$ cat src/rtl/l2_arb_pkg.sv
// ----------------------------------------------------------------------
// l2_arb_pkg : shared types for the round-robin L2 arbiter
// Rev 1.0
// ----------------------------------------------------------------------
`default_nettype none

package l2_arb_pkg;

  typedef enum logic [1:0] {
    IDLE  = 2'd0,
    XFER  = 2'd1,
    DRAIN = 2'd2
  } state_t;

  typedef enum logic {
    OP_READ  = 1'b0,
    OP_WRITE = 1'b1
  } op_t;

endpackage

`default_nettype wire

$ cat src/rtl/rr_pick.sv
// ----------------------------------------------------------------------
// rr_pick : combinational round-robin picker (rotate / first-one / unrotate)
// Rev 1.0
// ----------------------------------------------------------------------
`default_nettype none

module rr_pick #(
  parameter int NUM_CH = 2
) (
  input  logic [NUM_CH-1:0]         req,
  input  logic [$clog2(NUM_CH)-1:0] ptr,
  output logic                      valid,
  output logic [$clog2(NUM_CH)-1:0] index
);

  localparam int IW = $clog2(NUM_CH);
  localparam logic [IW:0] c_num = (IW+1)'(NUM_CH);

  logic [2*NUM_CH-1:0] w_dbl;
  logic [NUM_CH-1:0]   w_rot;
  logic [IW-1:0]       w_first;
  logic [IW:0]         w_sum;
  logic [IW:0]         w_wrap;

  // Bit 0 of w_rot corresponds to the channel at ptr.
  assign w_dbl = {req, req} >> ptr;
  assign w_rot = w_dbl[NUM_CH-1:0];

  always_comb begin
    w_first = '0;
    for (int i = NUM_CH - 1; i >= 0; i--) begin
      if (w_rot[i]) begin
        w_first = i[IW-1:0];
      end
    end
  end

  assign w_sum  = {1'b0, w_first} + {1'b0, ptr};
  assign w_wrap = w_sum - c_num;
  assign index  = (w_sum >= c_num) ? w_wrap[IW-1:0] : w_sum[IW-1:0];
  assign valid  = |req;

endmodule

`default_nettype wire

$ cat src/rtl/l2_rr_arbiter.sv
// ----------------------------------------------------------------------
// l2_rr_arbiter : round-robin N-channel arbiter onto a single L2 port
// Rev 1.0
// ----------------------------------------------------------------------
`default_nettype none

module l2_rr_arbiter
  import l2_arb_pkg::*;
#(
  parameter int NUM_CH = 2,
  parameter int ADDR_W = 16,
  parameter int DATA_W = 128
) (
  input  logic                       clk,
  input  logic                       rst_n,
  input  logic [NUM_CH-1:0]          ch_read,
  input  logic [NUM_CH-1:0]          ch_write,
  input  logic [NUM_CH*ADDR_W-1:0]   ch_addr,
  input  logic [NUM_CH*DATA_W-1:0]   ch_wdata,
  output logic [DATA_W-1:0]          ch_rdata,
  output logic [NUM_CH-1:0]          ch_resp,
  output logic                       l2_read,
  output logic                       l2_write,
  output logic [ADDR_W-1:0]          l2_addr,
  output logic [DATA_W-1:0]          l2_wdata,
  input  logic [DATA_W-1:0]          l2_rdata,
  input  logic                       l2_resp,
  output logic [$clog2(NUM_CH)-1:0]  grant_id,
  output logic                       busy
);

  localparam int IW = $clog2(NUM_CH);
  localparam logic [IW-1:0] c_last = IW'(NUM_CH - 1);

  state_t              r_state;
  state_t              w_state_nxt;
  op_t                 r_op;
  logic [IW-1:0]       r_rr_ptr;
  logic [IW-1:0]       r_grant_id;
  logic [ADDR_W-1:0]   r_addr;
  logic [DATA_W-1:0]   r_wdata;
  logic [NUM_CH-1:0]   w_req;
  logic                w_valid;
  logic [IW-1:0]       w_idx;

  assign w_req = ch_read | ch_write;

  rr_pick #(.NUM_CH(NUM_CH)) u_pick (
    .req   (w_req),
    .ptr   (r_rr_ptr),
    .valid (w_valid),
    .index (w_idx)
  );

  always_ff @(posedge clk or negedge rst_n) begin
    if (!rst_n) begin
      r_state    <= IDLE;
      r_op       <= OP_READ;
      r_rr_ptr   <= '0;
      r_grant_id <= '0;
      r_addr     <= '0;
      r_wdata    <= '0;
    end else begin
      r_state <= w_state_nxt;
      if (r_state == IDLE && w_valid) begin
        // Write wins within a channel so a dirty eviction precedes its refill.
        r_op       <= ch_write[w_idx] ? OP_WRITE : OP_READ;
        r_addr     <= ch_addr[w_idx*ADDR_W +: ADDR_W];
        r_wdata    <= ch_wdata[w_idx*DATA_W +: DATA_W];
        r_grant_id <= w_idx;
      end
      if (r_state == XFER && l2_resp) begin
        r_rr_ptr <= (r_grant_id == c_last) ? '0 : r_grant_id + 1'b1;
      end
    end
  end

  always_comb begin
    w_state_nxt = r_state;
    l2_read     = 1'b0;
    l2_write    = 1'b0;
    ch_resp     = '0;
    case (r_state)
      IDLE: begin
        if (w_valid) w_state_nxt = XFER;
      end
      XFER: begin
        l2_read  = (r_op == OP_READ);
        l2_write = (r_op == OP_WRITE);
        if (l2_resp) begin
          ch_resp[r_grant_id] = 1'b1;
          w_state_nxt         = DRAIN;
        end
      end
      DRAIN: begin
        w_state_nxt = IDLE;
      end
      default: begin
        w_state_nxt = IDLE;
      end
    endcase
  end

  assign ch_rdata = l2_rdata;
  assign l2_addr  = r_addr;
  assign l2_wdata = r_wdata;
  assign grant_id = r_grant_id;
  assign busy     = (r_state != IDLE);

endmodule

`default_nettype wire

$ cat config.mk
export PLATFORM = ihp-sg13g2
export DESIGN_NAME = l2_rr_arbiter
export DESIGN_NICKNAME = d
export VERILOG_FILES = /design/src/rtl/l2_arb_pkg.sv /design/src/rtl/rr_pick.sv /design/src/rtl/l2_rr_arbiter.sv
export SDC_FILE = /design/constraint.sdc
export NUM_CORES = 1
export LEC_CHECK = 0
export BUFFER_PORTS_ARGS = -buffer_cell sg13g2_buf_4
export CAP_MARGIN = 15
export CELL_PAD_IN_SITES_DETAIL_PLACEMENT = 2
export CELL_PAD_IN_SITES_GLOBAL_PLACEMENT = 2
export CORE_UTILIZATION = 25
export DETAILED_ROUTE_END_ITERATION = 10
export GPL_TIMING_DRIVEN = 0
export PLACE_DENSITY_LB_ADDON = 0.15
export SKIP_CTS_REPAIR_TIMING = 1
export SYNTH_ARGS = -nofsm -noshare
export SYNTH_HDL_FRONTEND = slang
export SYNTH_HIERARCHICAL = 1
export SYNTH_SLANG_ARGS = --single-unit
$ cat constraint.sdc
create_clock -name clk -period 1.4 [get_ports clk]
set_input_delay 0.07 -clock clk [delete_from_list [all_inputs] [get_ports clk]]
set_output_delay 0.07 -clock clk [all_outputs]
set_load 0.05 [all_outputs]
== Word level (Yosys, flattened, before mapping) ==
Cells that the tools add are included.

* Output and inout bits: 278
* Register bits: 149
* Logic and storage cells: 44

* Order comparisons: 4
* Equal/unequal tests: 3
* Bitwise gates (word level): 2
* Multiplexer cells: 16
* Shift-type cells: 3
* $add $sub $neg: 3
* Reductions and logical operators: 7

{| class="wikitable"
|+ Operators by type and width
! cell !! number
|-
| indexed part select 256 x 9 -> 128 bit || 1
|-
| indexed part select 32 x 6 -> 16 bit || 1
|-
| two-way mux 1 bit || 10
|-
| two-way mux 2 bit || 4
|-
| < comparator 1 x 2 -> 1 bit, second input constant || 2
|-
| inequality test 2 bit, second input constant || 2
|-
| case mux 2 bit (2 select lines) || 1
|-
| >> shifter 4 x 1 -> 2 bit || 1
|-
| logical AND 1 bit || 3
|-
| adder 1 x 1 -> 2 bit || 1
|-
| == test 2 x 1 -> 1 bit, second input constant || 1
|-
| greater-or-equal comparator 2 bit, second input constant || 1
|-
| zero test 2 bit || 1
|-
| OR 2 bit || 1
|-
| AND reduction 2 bit || 1
|-
| nonzero test 2 bit || 1
|-
| OR reduction 2 bit || 1
|-
| adder 1 bit, second input constant || 1
|-
| demux 1 bit (select 1 bit) || 1
|-
| greater-or-equal comparator 1 bit, second input constant || 1
|-
| NOT 1 bit || 1
|-
| subtractor 1 bit, second input constant || 1
|}

== Longest topological paths before layout ==
Gate-level depths: netlist of the first run.

* Word-level depth: 10
* Mapped depth: 8
* Mapped depth without buffers: 5

== Modules after synthesis ==
The synthesis of the first run kept the hierarchy.

{| class="wikitable"
|+ Modules (own cells, without submodules)
! module !! area each (µm²) !! cells each !! seq. area each (µm²) !! times used
|-
| l2_rr_arbiter || 14235.8 || 616 || 7299.3 || 1
|-
| rr_pick || 39.9 || 4 || 0.0 || 1
|}

== Worst setup path before layout of the first run ==
OpenSTA, ideal clock, no wires.

* Path kind: flip-flop to flip-flop
* Start point: reg r_rr_ptr
* End point: reg r_addr[0], in the netlist l2_addr[0]
* Data arrival time: 0.941 ns
* Path slack: 0.336 ns
* Buffers on the path: 3
* Clock period less this slack: 1.064 ns
* Data required time: 1.277 ns
* Cell stages (with the launch flop): 8
* Path through: dfrbpq_1 -> nand2b_1 -> a21o_1 -> buf_1 -> buf_4 -> buf_2 -> mux2_1 -> mux2_1

* Cells in the longest elaborated chain, start to end: 7
* Elaborated cells between the ends (all ways): 8
* Those cells by class: add/sub (2); order compare (1); shift (2); mux (3)

{| class="wikitable"
|+ RTL lines
! item !! RTL line !! text
|-
| from (decl) || l2_rr_arbiter.sv:38 || <nowiki>logic [IW-1:0] r_rr_ptr;</nowiki>
|-
| from (signal assigned) || l2_rr_arbiter.sv:73 || <nowiki>r_rr_ptr <= (r_grant_id == c_last) ? '0 : r_grant_id + 1'b1;</nowiki>
|-
| >> shifter 4 x 1 -> 2 bit || rr_pick.sv:26 || <nowiki>assign w_dbl = {req, req} >> ptr;</nowiki>
|-
| two-way mux 1 bit (2 in series) || rr_pick.sv:32 || <nowiki>if (w_rot[i]) begin</nowiki>
|-
| adder 1 x 1 -> 2 bit * || rr_pick.sv:38 || <nowiki>assign w_sum = {1'b0, w_first} + {1'b0, ptr};</nowiki>
|-
| greater-or-equal comparator 2 bit / subtractor 1 bit (equally long branches) || rr_pick.sv:40, rr_pick.sv:39 ||
|-
| two-way mux 1 bit * || rr_pick.sv:40 || <nowiki>assign index = (w_sum >= c_num) ? w_wrap[IW-1:0] : w_sum[IW-1:0];</nowiki>
|-
| via w_idx || l2_rr_arbiter.sv:44 || <nowiki>logic [IW-1:0] w_idx;</nowiki>
|-
| indexed part select 32 x 6 -> 16 bit * || l2_rr_arbiter.sv:68 || <nowiki>r_addr <= ch_addr[w_idx*ADDR_W +: ADDR_W];</nowiki>
|-
| to (signal assigned) || l2_rr_arbiter.sv:68 ||
|-
| to (decl) || l2_rr_arbiter.sv:40 || <nowiki>logic [ADDR_W-1:0] r_addr;</nowiki>
|}

Mark *: on every way through the listed nets, which the timed path passes. The rest lies on a longest branch.
A chain may end at the register's enable or synchronous reset.

== Worst setup path in the final report of the first run ==
* Start point: in ch_write[1]
* End point: reg r_wdata[97], in the netlist l2_wdata[97]

* Elaborated cells between the ends (all ways): 11
* Those cells by class: add/sub (2); order compare (1); shift (2); mux (3); bitwise (1); reduce/logical (2)

{| class="wikitable"
|+ RTL lines
! item !! RTL line !! text
|-
| from (decl) || l2_rr_arbiter.sv:17 || <nowiki>input logic [NUM_CH-1:0] ch_write,</nowiki>
|-
| OR 2 bit || l2_rr_arbiter.sv:46 || <nowiki>assign w_req = ch_read | ch_write;</nowiki>
|-
| via w_req[1] || l2_rr_arbiter.sv:42 || <nowiki>logic [NUM_CH-1:0] w_req;</nowiki>
|-
| OR reduction 2 bit || rr_pick.sv:41 || <nowiki>assign valid = |req;</nowiki>
|-
| via w_valid || l2_rr_arbiter.sv:43 || <nowiki>logic w_valid;</nowiki>
|-
| logical AND 1 bit || l2_rr_arbiter.sv:65 || <nowiki>if (r_state == IDLE && w_valid) begin</nowiki>
|-
| to (signal assigned) || l2_rr_arbiter.sv:69 || <nowiki>r_wdata <= ch_wdata[w_idx*DATA_W +: DATA_W];</nowiki>
|-
| to (decl) || l2_rr_arbiter.sv:41 || <nowiki>logic [DATA_W-1:0] r_wdata;</nowiki>
|}

The timed path passes the listed nets, and every way through them passes these cells.

==> summary.txt, run 1 <==
Outcome
  • Status: finished with violations
  • Failing checks: max-fanout violations

Floorplanning
  • Core ar.: between 50000 and 60000 um^2
  • Die height: between 200 and 300 um
  • DIE WIDTH: between 200 and 300 um
  • I/O Pins: around 700
  • Tap cells: 0
  • Starting Density: approximately 26%
  • Row cnt: slightly above 60
  • Die Area: roughly 75000 um^2

Yosys
  • Cells after synthesis: 620
  • Post-synthesis sequential area ratio: between 50 and 60%
  • Flops & latches, synth: around 150
  • Synth warnings: 4
  • Syn nets: about 1.0k
  • Syn_area_per_cell: approximately 23 um^2
  • Synth Cell Area: 14280 um^2
  • Unique cell type count in the Yosys netlist: 15

Finish
  • Area growth syn-to-layout: 99.90%
  • Number of antenna diodes: 0
  • Nets: 1953
  • Fraction of layout cells with a size suffix above 1: roughly 45%
  • Non-Filler Instances: about 1.5k

Clock tree
  • Num CTS Buffers: between 40 and 50
  • Clk slew on worst S/H paths: about 0.030 ns
  • Clock sink count: 149
  • H-tree depth: 5
  • TritonCTS clock tree: done
  • Root buf cell: buf_8
  • Clock Latency Late Sink: about 0.37 ns
  • Clk buf depth: 3

Global route
  • Largest net degree at the start of global routing: 17
  • Overflow left after global routing: 0
  • Initial antenna violation count: 0
  • All-Layer GR Usage: 10.04%
  • Vias in the first global route: between 8k and 9k
  • First-pass GRT wire length: 80580 um

Timing
  • Worst-Margin Slew: 0.2949 ns
  • Setup total negative slack: 0 ns
  • Final setup violating endpoints: 0
  • Final Max Slew Viols: 0
  • Max Fclk: ~760 MHz
  • Minimum clock period: approximately 1.3 ns
  • Clock skew: roughly 0.0077 ns
  • Tcrit/Tclk final: 94.37%
  • Max_slew headroom: a little under 90%
  • Max-fanout violation count: 1
  • Hold Fails Final Rpt: 0

Worst setup path
  • CP required: between 1.5 and 2 ns
  • Worst setup SP type: input port
  • Max FO, Critical Path: 8
  • Data arrival, critical path: 1.57 ns
  • Worst setup EP type: register
  • Setup CP Type: input port to register

Detailed routing
  • Initial DRC Count: between 300 and 400
  • DRC: 0
  • Routed length per placed instance: 43.44 um
  • Remaining antenna violation count after routing: 0
  • Detailed Routing Iterations Pass 1: 4
  • Routed WL: approximately 67000 um
  • Number of vias per cell: around 5
  • Vias: approximately 8k

Place
  • Post-DP HPWL: 51710 um
  • Gpl congestion: around 0.64
  • Cells after DPL: approximately 1.3k
  • Port bufs: approximately 570

Pwr
  • PD cells: ~940 nW/um^2
  • Tot Pwr: around 0.027 W
  • Maximum vdd drop: between 20000 and 25000 uV
  • Pleak: approximately 2000 nW

Run
  • Max-Cap Viols: 0

Hold path
  • Worst Hold Class: input port to register
==> cell type report <==
cell class                      count  area (um^2)
Buffer                            160         1524
Clock buffer                       49         1504
Clock inverter                     11        59.88
Fill cell                        3213        27370
Inverter                            2        10.89
Multi-Input combinational cell    308         5458
Sequential cell                   149         7299
Timing Repair Buffer              860        12680
==> sequential cells by signal, indices dropped and copies added (netlist names) <==
name / flops
r_op: 1
r_rr_ptr: 1
l2_wdata: 128
grant_id: 1
r_state: 2
l2_addr: 16
==> cell families (layout without fill, tap and decap cells) <==
| kind of cell | Yosys count | in the layout | synth area share [%] |
|---|---|---|---|
| AND/OR/NAND/NOR | 14 | 14 | 0.9024 |
| multiplexers | 292 | 292 | 37.11 |
| buffers and inverters | 163 | 1082 | 10.68 |
| AO/OA/AOI/OAI | 2 | 2 | 0.1779 |
| flip-flops | 149 | 149 | 51.13 |
==> worst paths after layout <==
kind	cells past startpoint	slack, ns	end	startpoint
worst min register to register	1	0.29	r_state[0]	r_state[1]
min in group asynchronous	3	0.33	l2_wdata[28]	rst_n
worst max-delay path	11	0.08	l2_wdata[97]	ch_write[1]
worst max register to register	8	0.09	l2_wdata[97]	r_rr_ptr
max in group asynchronous	5	0.43	l2_wdata[51]	rst_n
worst min-delay path	3	0.02	l2_wdata[72]	ch_wdata[200]
==> per-layer routing <==
metal / part of all wire, % / routed length (um) / vias to the layer above / track usage [%]
Metal5: 0 / 0 / - / 0
Metal1: - / - / 3998 / -
Metal2: 54 / 35890 / 3890 / 22.31
Metal3: 46 / 30600 / 22 / 18.17
Metal4: 0.55 / 365 / 0 / 0
==> placed cells by master (no fill, tap or decap) <==
cell type,instances
nand2b_1,1
or2_1,4
nand3b_1,1
dfrbpq_1,149
buf_2,19
buf_1,156
nor2_2,1
mux2_2,3
a21o_1,2
nor2b_1,3
mux2_1,289
nor2_1,2
dlygate4sd3_1,230
inv_1,13
buf_16,16
buf_8,57
buf_4,591
and2_1,2
==> cells in the mapped netlist (all sizes together) <==
cell type  instances  area [um^2]
nand2b             1        9.072
nor2b              3        27.22
buf              161         1513
nand3b             1        12.70
inv                2        10.89
mux2             292         5298
nor2               3        25.40
dfrbpq           149         7299
or2                4        36.29
and2               2        18.14
a21o               2        25.40
==> power by group <==
part           switching (W)  total, W  internal [W]
logic                0.00663    0.0123       0.00569
clock network        0.00157   0.00499       0.00341
registers           0.000825   0.00945       0.00862
==> critical path, stage by stage <==
cell,delay [ns]
dlygate4sd3_1,0.38
buf_4,0.10
or2_1,0.08
or2_1,0.07
inv_1,0.04
nor2_2,0.11
buf_8,0.11
buf_4,0.14
buf_8,0.10
buf_2,0.15
mux2_1,0.21
==> per-stage QoR <==
stage                     hold WS [ns]  setup WS (ns)  utilization (%)  instance area, um^2
after CTS                      -0.1014        -0.4177            43.93                24560
after detailed placement        0.2734        -0.4606            41.14                23000
after global placement          0.2739       -0.06680            40.38                22580
after global routing        -0.0003278       -0.02550            51.04                28540
after floorplan                 0.1670         0.3356                -                14280
final                          0.01728        0.07888            51.04                28540
(Power assumes the default switching activity.)
==> inputs of run 2 (changes only) <==
Settings changed: CORE_UTILIZATION 25 to 23.
Clock period 1.4 ns to 1.2 ns, I/O delays scaled along.
==> run 2 against run 1 <==
Effect of this change: the run ends with max-fanout violations, negative setup slack unresolved; combinational power rose by 24%; utilization fell by 2.7 points; non-clock buffer count rose by 21; sequential power rose by 16%; setup slack got worse by 0.12 ns; final cell count rose by 1.4%; first-iteration DRC count fell by 2.8%; design area rose by 3.4%; via count rose by 0.53%.
==> summary.txt, run 2 (same netlist as run 1, synthesis figures left out) <==
Global route
  • First-pass GRT wire length: ~78000 um
  • Largest net degree at the start of global routing: 17
  • Initial antenna violation count: 0
  • All-Layer GR Usage: a little under a tenth
  • Overflow left after global routing: 0
  • Vias in the first global route: about 8.4k

Finish
  • Commonest non-fill, non-tap cell in the layout: buf_4
  • Most frequent cells in the layout: 579 x buf_4, 289 x mux2_1, 238 x dlygate4sd3_1
  • Nets: ~2k
  • Number of antenna diodes: 0
  • Largest register FFs: approximately 130
  • Fraction of layout cells with a size suffix above 1: 44.62%
  • Final core utilization: 48.32%
  • Area growth syn-to-layout: 106.8%
  • Filler Cells Inserted: about 3.6k

Detailed routing
  • Metal2 wire length: around 35000 um
  • Remaining antenna violation count after routing: 0
  • WL Metal4: 758 um
  • Metal3 WL: roughly 31000 um
  • Detailed Routing Iterations Pass 1: 4
  • Number of vias per cell: around 5
  • Initial DRC Count: ~320
  • DRC: 0
  • Vias: roughly 8.0k
  • Routed WL: between 60000 and 70000 um
  • Routed length per placed instance: ~43 um

Worst setup path
  • CP required: about 1.5 ns
  • Worst setup EP type: register
  • Data arrival, critical path: approximately 1.5 ns
  • Max FO, Critical Path: 8
  • Setup CP Type: register to register
  • Worst setup SP type: register

Hold path
  • Worst Hold Class: input port to register

Timing
  • Minimum clock period: ~1.2 ns
  • Final setup violating endpoints: 6
  • Tcrit/Tclk final: 103.4%
  • Max-fanout violation count: 1
  • Final Max Slew Viols: 0
  • Hold Fails Final Rpt: 0
  • PnR worst setup slack: -0.04083 ns
  • Worst-Margin Slew: ~0.28 ns
  • Max Fclk: around 810 MHz
  • Unrepaired setup endpoints after global routing: true
  • Max_slew headroom: between 80 and 90%
  • Final hold slack: approximately 0.0080 ns
  • Clock skew: 0.005374 ns
  • Setup total negative slack: -0.07327 ns

Pwr
  • Pleak: 2334 nW
  • PD cells: 1089 nW/um^2
  • Maximum vdd drop: around 24000 uV

Clock tree
  • Clk buf depth: 3
  • Root buf cell: buf_8
  • Clock Latency Late Sink: ~0.37 ns
  • Clock sink count: roughly 150
  • Num CTS Buffers: between 40 and 50
  • H-tree depth: 5
  • TritonCTS clock tree: done
  • Clk slew on worst S/H paths: ~0.030 ns

Floorplanning
  • Die height: 284.1 um
  • Tap cells: 0
  • Core ar.: 61090 um^2
  • I/O Pins: between 700 and 800
  • DIE WIDTH: roughly 280 um
  • Row cnt: 65
  • Die Area: just over 80000 um^2
  • Starting Density: 23.37%

Outcome
  • Failing checks: max-fanout violations, negative setup slack
  • Status: finished with violations

Place
  • Port bufs: around 570
  • Gpl congestion: 0.6572
  • Post-DP HPWL: 50110 um

Run
  • Max-Cap Viols: 0
==> run 2: cell types whose count changed in the layout (fill, tap and decap cells not counted), moves of 3 or more <==
cell,delta
dlygate4sd3_1,+8
dfrbpq_1,-3
buf_4,-12
buf_1,+8
dfrbpq_2,+3
buf_2,-16
buf_16,+15
buf_8,+18
==> run 2: routing by layer <==
metal | vias up | part of all wire (%) | track usage (%)
Metal4 | 0 | 1.1 | 0.03192
Metal5 | - | 0 | 0
Metal1 | 4048 | - | -
Metal3 | 48 | 47 | 17.32
Metal2 | 3856 | 52 | 19.13
==> run 2: stage by stage <==
| stage | area, um^2 | power, W | instances | setup WS (ns) |
|---|---|---|---|---|
| after floorplan | 14280 | 0.01899 | 620 | 0.1356 |
| after global placement | 22580 | 0.02435 | 1192 | -0.2207 |
| after detailed placement | 22990 | 0.02461 | 1249 | -0.6517 |
| after CTS | 24560 | 0.03053 | 1309 | -0.6480 |
| after global routing | 29520 | 0.03341 | 1560 | -0.1091 |
| final | 29520 | 0.03215 | 1560 | -0.04083 |
==> run 2: worst paths after layout <==
path	start	to	slack, ns	cells after the start
max in group asynchronous	rst_n	l2_addr[11]	0.29	5
max reg2reg	r_rr_ptr	l2_addr[10]	-0.04	8
max	r_rr_ptr	l2_addr[10]	-0.04	8
min	ch_wdata[57]	l2_wdata[57]	0.008	3
min in group asynchronous	rst_n	l2_wdata[24]	0.24	3
min reg2reg	r_state[1]	r_state[0]	0.27	1
==> run 2: cell type report <==
class | instances | area, um^2 | area share (%)
flip-flops and latches | 149 | 7305 | 24.74
inverters | 2 | 10.89 | 0.03688
clock buffers | 49 | 1504 | 5.095
clock inverters | 11 | 59.88 | 0.2028
multi-input cells | 308 | 5461 | 18.50
repair buffers | 881 | 13410 | 45.44
plain buffers | 160 | 1765 | 5.980
==> run 2: worst max-delay path, stage by stage, from the launching register on <==
cell and delay (ns):
dfrbpq_2 0.19, nor2b_2 0.10, a21o_1 0.12, buf_8 0.11, buf_16 0.09, buf_8 0.08
buf_8 0.09, mux2_1 0.20, mux2_1 0.14
==> run 2: where the power goes <==
part | switching, W | internal, W | total (W)
Sequential | 0.000952 | 0.0101 | 0.0110
Combinational | 0.00784 | 0.00747 | 0.0153
Clock | 0.00184 | 0.00398 | 0.00582
Total | 0.0106 | 0.0215 | 0.0322
==> inputs of run 3 (changes only) <==
Settings changed: CAP_MARGIN 15 to unset, MAX_ROUTING_LAYER set to Metal4.
==> run 3 against run 2 <==
Effect of this change: the flow finishes with violations (negative hold slack, max-fanout violations, negative setup slack); die area unchanged; first-iteration DRC count decreased by 13%; worst hold slack got worse by 0.015 ns; clock-buffer cell count stayed put; combinational power barely moved; total power is 0.12% higher; via count grew 0.11%; register-to-register slack gained 0.02 ns; sequential share of layout area barely moved; critical endpoint unchanged.
==> summary.txt, run 3 (same netlist as run 1, synthesis figures left out) <==
Outcome
  • Status: finished with violations
  • Failing checks: negative hold slack, max-fanout violations, negative setup slack

Detailed routing
  • Routed length per placed instance: 42.93 um
  • Remaining antenna violation count after routing: 0
  • Detailed Routing Iterations Pass 1: 4
  • Routed WL: approximately 67000 um
  • DRC: 0
  • Vias: between 7k and 8k
  • Top Layer Used: Metal4
  • WL Metal4: between 600 and 700 um
  • Metal3 WL: ~31000 um
  • Number of vias per cell: about 5.1
  • Metal2 wire length: about 35000 um
  • Initial DRC Count: between 200 and 300

Place
  • Post-DP HPWL: 50110 um
  • Port bufs: around 570
  • Post-DP Area: 22990 um^2
  • Gpl congestion: around 0.83

Hold path
  • Hold Path End: l2_wdata[25]
  • Worst Hold Class: input port to register
  • Hold_sp: ch_wdata[153]
  • Hold Crit Depth: 3

Clock tree
  • Clk slew on worst S/H paths: about 0.030 ns
  • Root buf cell: buf_8
  • H-tree depth: 5
  • Clock Latency Late Sink: between 0.3 and 0.4 ns
  • Num CTS Buffers: between 40 and 50
  • Clock sink count: roughly 150
  • Clk buf depth: 3
  • TritonCTS clock tree: done

Global route
  • Largest net degree at the start of global routing: 17
  • First-pass GRT wire length: around 78000 um
  • Overflow left after global routing: 0
  • All-Layer GR Usage: 12.57%
  • Initial antenna violation count: 0
  • Vias in the first global route: between 8k and 9k

Floorplanning
  • Core ar.: about 61000 um^2
  • Die height: approximately 280 um
  • DIE WIDTH: 284.1 um
  • I/O Pins: ~700
  • Tap cells: 0
  • Die Area: between 80000 and 90000 um^2
  • Row cnt: 65
  • Starting Density: between 20% and 30%

Worst setup path
  • CP required: between 1 and 1.5 ns
  • Setup CP Type: register to register
  • Reg2reg start: r_rr_ptr
  • R2R Setup Slk: -0.02 ns
  • Critical Path, Cell by Cell: nand2b_1, a21o_1, buf_8, buf_16, buf_8, buf_8, mux2_1, mux2_1
  • Reg2reg path depth: 8
  • CP top delay family: buffers and inverters
  • FF-to-FF End: l2_addr[10]
  • Data arrival, critical path: roughly 1.5 ns
  • Worst setup EP type: register
  • Slowest-stage cell, CP: dfrbpq_2
  • CP most frequent cell: buf_8
  • Worst setup SP type: register
  • Crit path buf inv count: 4
  • Max stage delay on crit path: 0.19 ns
  • Max FO, Critical Path: 8

Pwr
  • Maximum vdd drop: approximately 22000 uV
  • Pleak: between 2000 and 2500 nW
  • Tot Pwr: between 0.03 and 0.04 W
  • PD cells: 1091 nW/um^2

Timing
  • Unrepaired setup endpoints after global routing: true
  • Worst-Margin Slew: 0.2927 ns
  • Hold Fails Final Rpt: 1
  • Max_slew headroom: between 80% and 90%
  • Final hold slack: -0.006999 ns
  • Final Max Slew Viols: 0
  • Clock skew: about 0.0066 ns
  • Max-fanout violation count: 1
  • Max Fclk: 817.6 MHz
  • Minimum clock period: ~1.2 ns
  • PnR worst setup slack: -0.02305 ns
  • Final setup violating endpoints: 15
  • Tcrit/Tclk final: 101.9%

Finish
  • Final Instance Area: between 20000 and 30000 um^2
  • Fraction of layout cells with a size suffix above 1: between 40% and 50%
  • Final core utilization: between 40% and 50%
  • Number of antenna diodes: 0
  • Area growth syn-to-layout: 106.7%
  • Most frequent cells in the layout: 580 x buf_4, 289 x mux2_1, 235 x dlygate4sd3_1
  • Commonest non-fill, non-tap cell in the layout: buf_4
  • Largest register FFs: approximately 130
  • Nets: a little under 2k

Run
  • Max-Cap Viols: 0
==> run 3: changes by cell type in the layout (fill, tap and decap cells not counted), sizes merged <==
cell / previous run / this run
dlygate4sd3: 238 / 235
buf: 852 / 851
==> run 3: per-layer routing <==
| layer | vias to the layer above | GRT usage, % |
|---|---|---|
| Metal5 | - | - |
| Metal4 | 0 | 0.02660 |
| Metal3 | 43 | 17.37 |
| Metal2 | 3877 | 19.03 |
| Metal1 | 4041 | - |
==> run 3: worst register-to-register path, stage by stage (launching register included) <==
cell,delay (ns)
dfrbpq_2,0.19
nand2b_1,0.07
a21o_1,0.15
buf_8,0.11
buf_16,0.09
buf_8,0.08
buf_8,0.08
mux2_1,0.19
mux2_1,0.13
==> run 3: worst max-delay path by stage <==
stage | from | to | depth (start not counted)
final | r_rr_ptr | l2_addr[10] | 8
after global routing | r_rr_ptr | l2_addr[10] | 8
after CTS | r_rr_ptr | l2_wdata[44] | 9
after detailed placement | ch_read[0] | l2_wdata[47] | 11
after global placement | rst_n | l2_wdata[82] | 1
after floorplan | r_rr_ptr | l2_addr[0] | 7
==> run 3: final cells by class <==
cell class	count	area, um^2
clock buffers	49	1504
repair buffers	877	13410
multi-input cells	308	5461
clock inverters	11	59.88
flip-flops and latches	149	7305
inverters	2	10.89
plain buffers	160	1760
fillers	3550	31580
==> run 3: where the power goes <==
part | switching [W] | internal [W]
clock | 0.00183 | 0.00398
sequential | 0.000963 | 0.0101
combinational | 0.00785 | 0.00749
==> run 3: through the flow <==
step | hold slack, ns | setup TNS, ns | cells | setup WS (ns)
6_report | -0.006999 | -0.1865 | 1556 | -0.02305
5_1_grt | -0.02600 | -4.016 | 1556 | -0.1070
4_1_cts | -0.1215 | -69.68 | 1309 | -0.6480
3_5_place_dp | 0.2743 | -74.20 | 1249 | -0.6517
3_3_place_gp | 0.2727 | -30.69 | 1192 | -0.2207
2_1_floorplan | 0.1570 | 0 | 620 | 0.1356
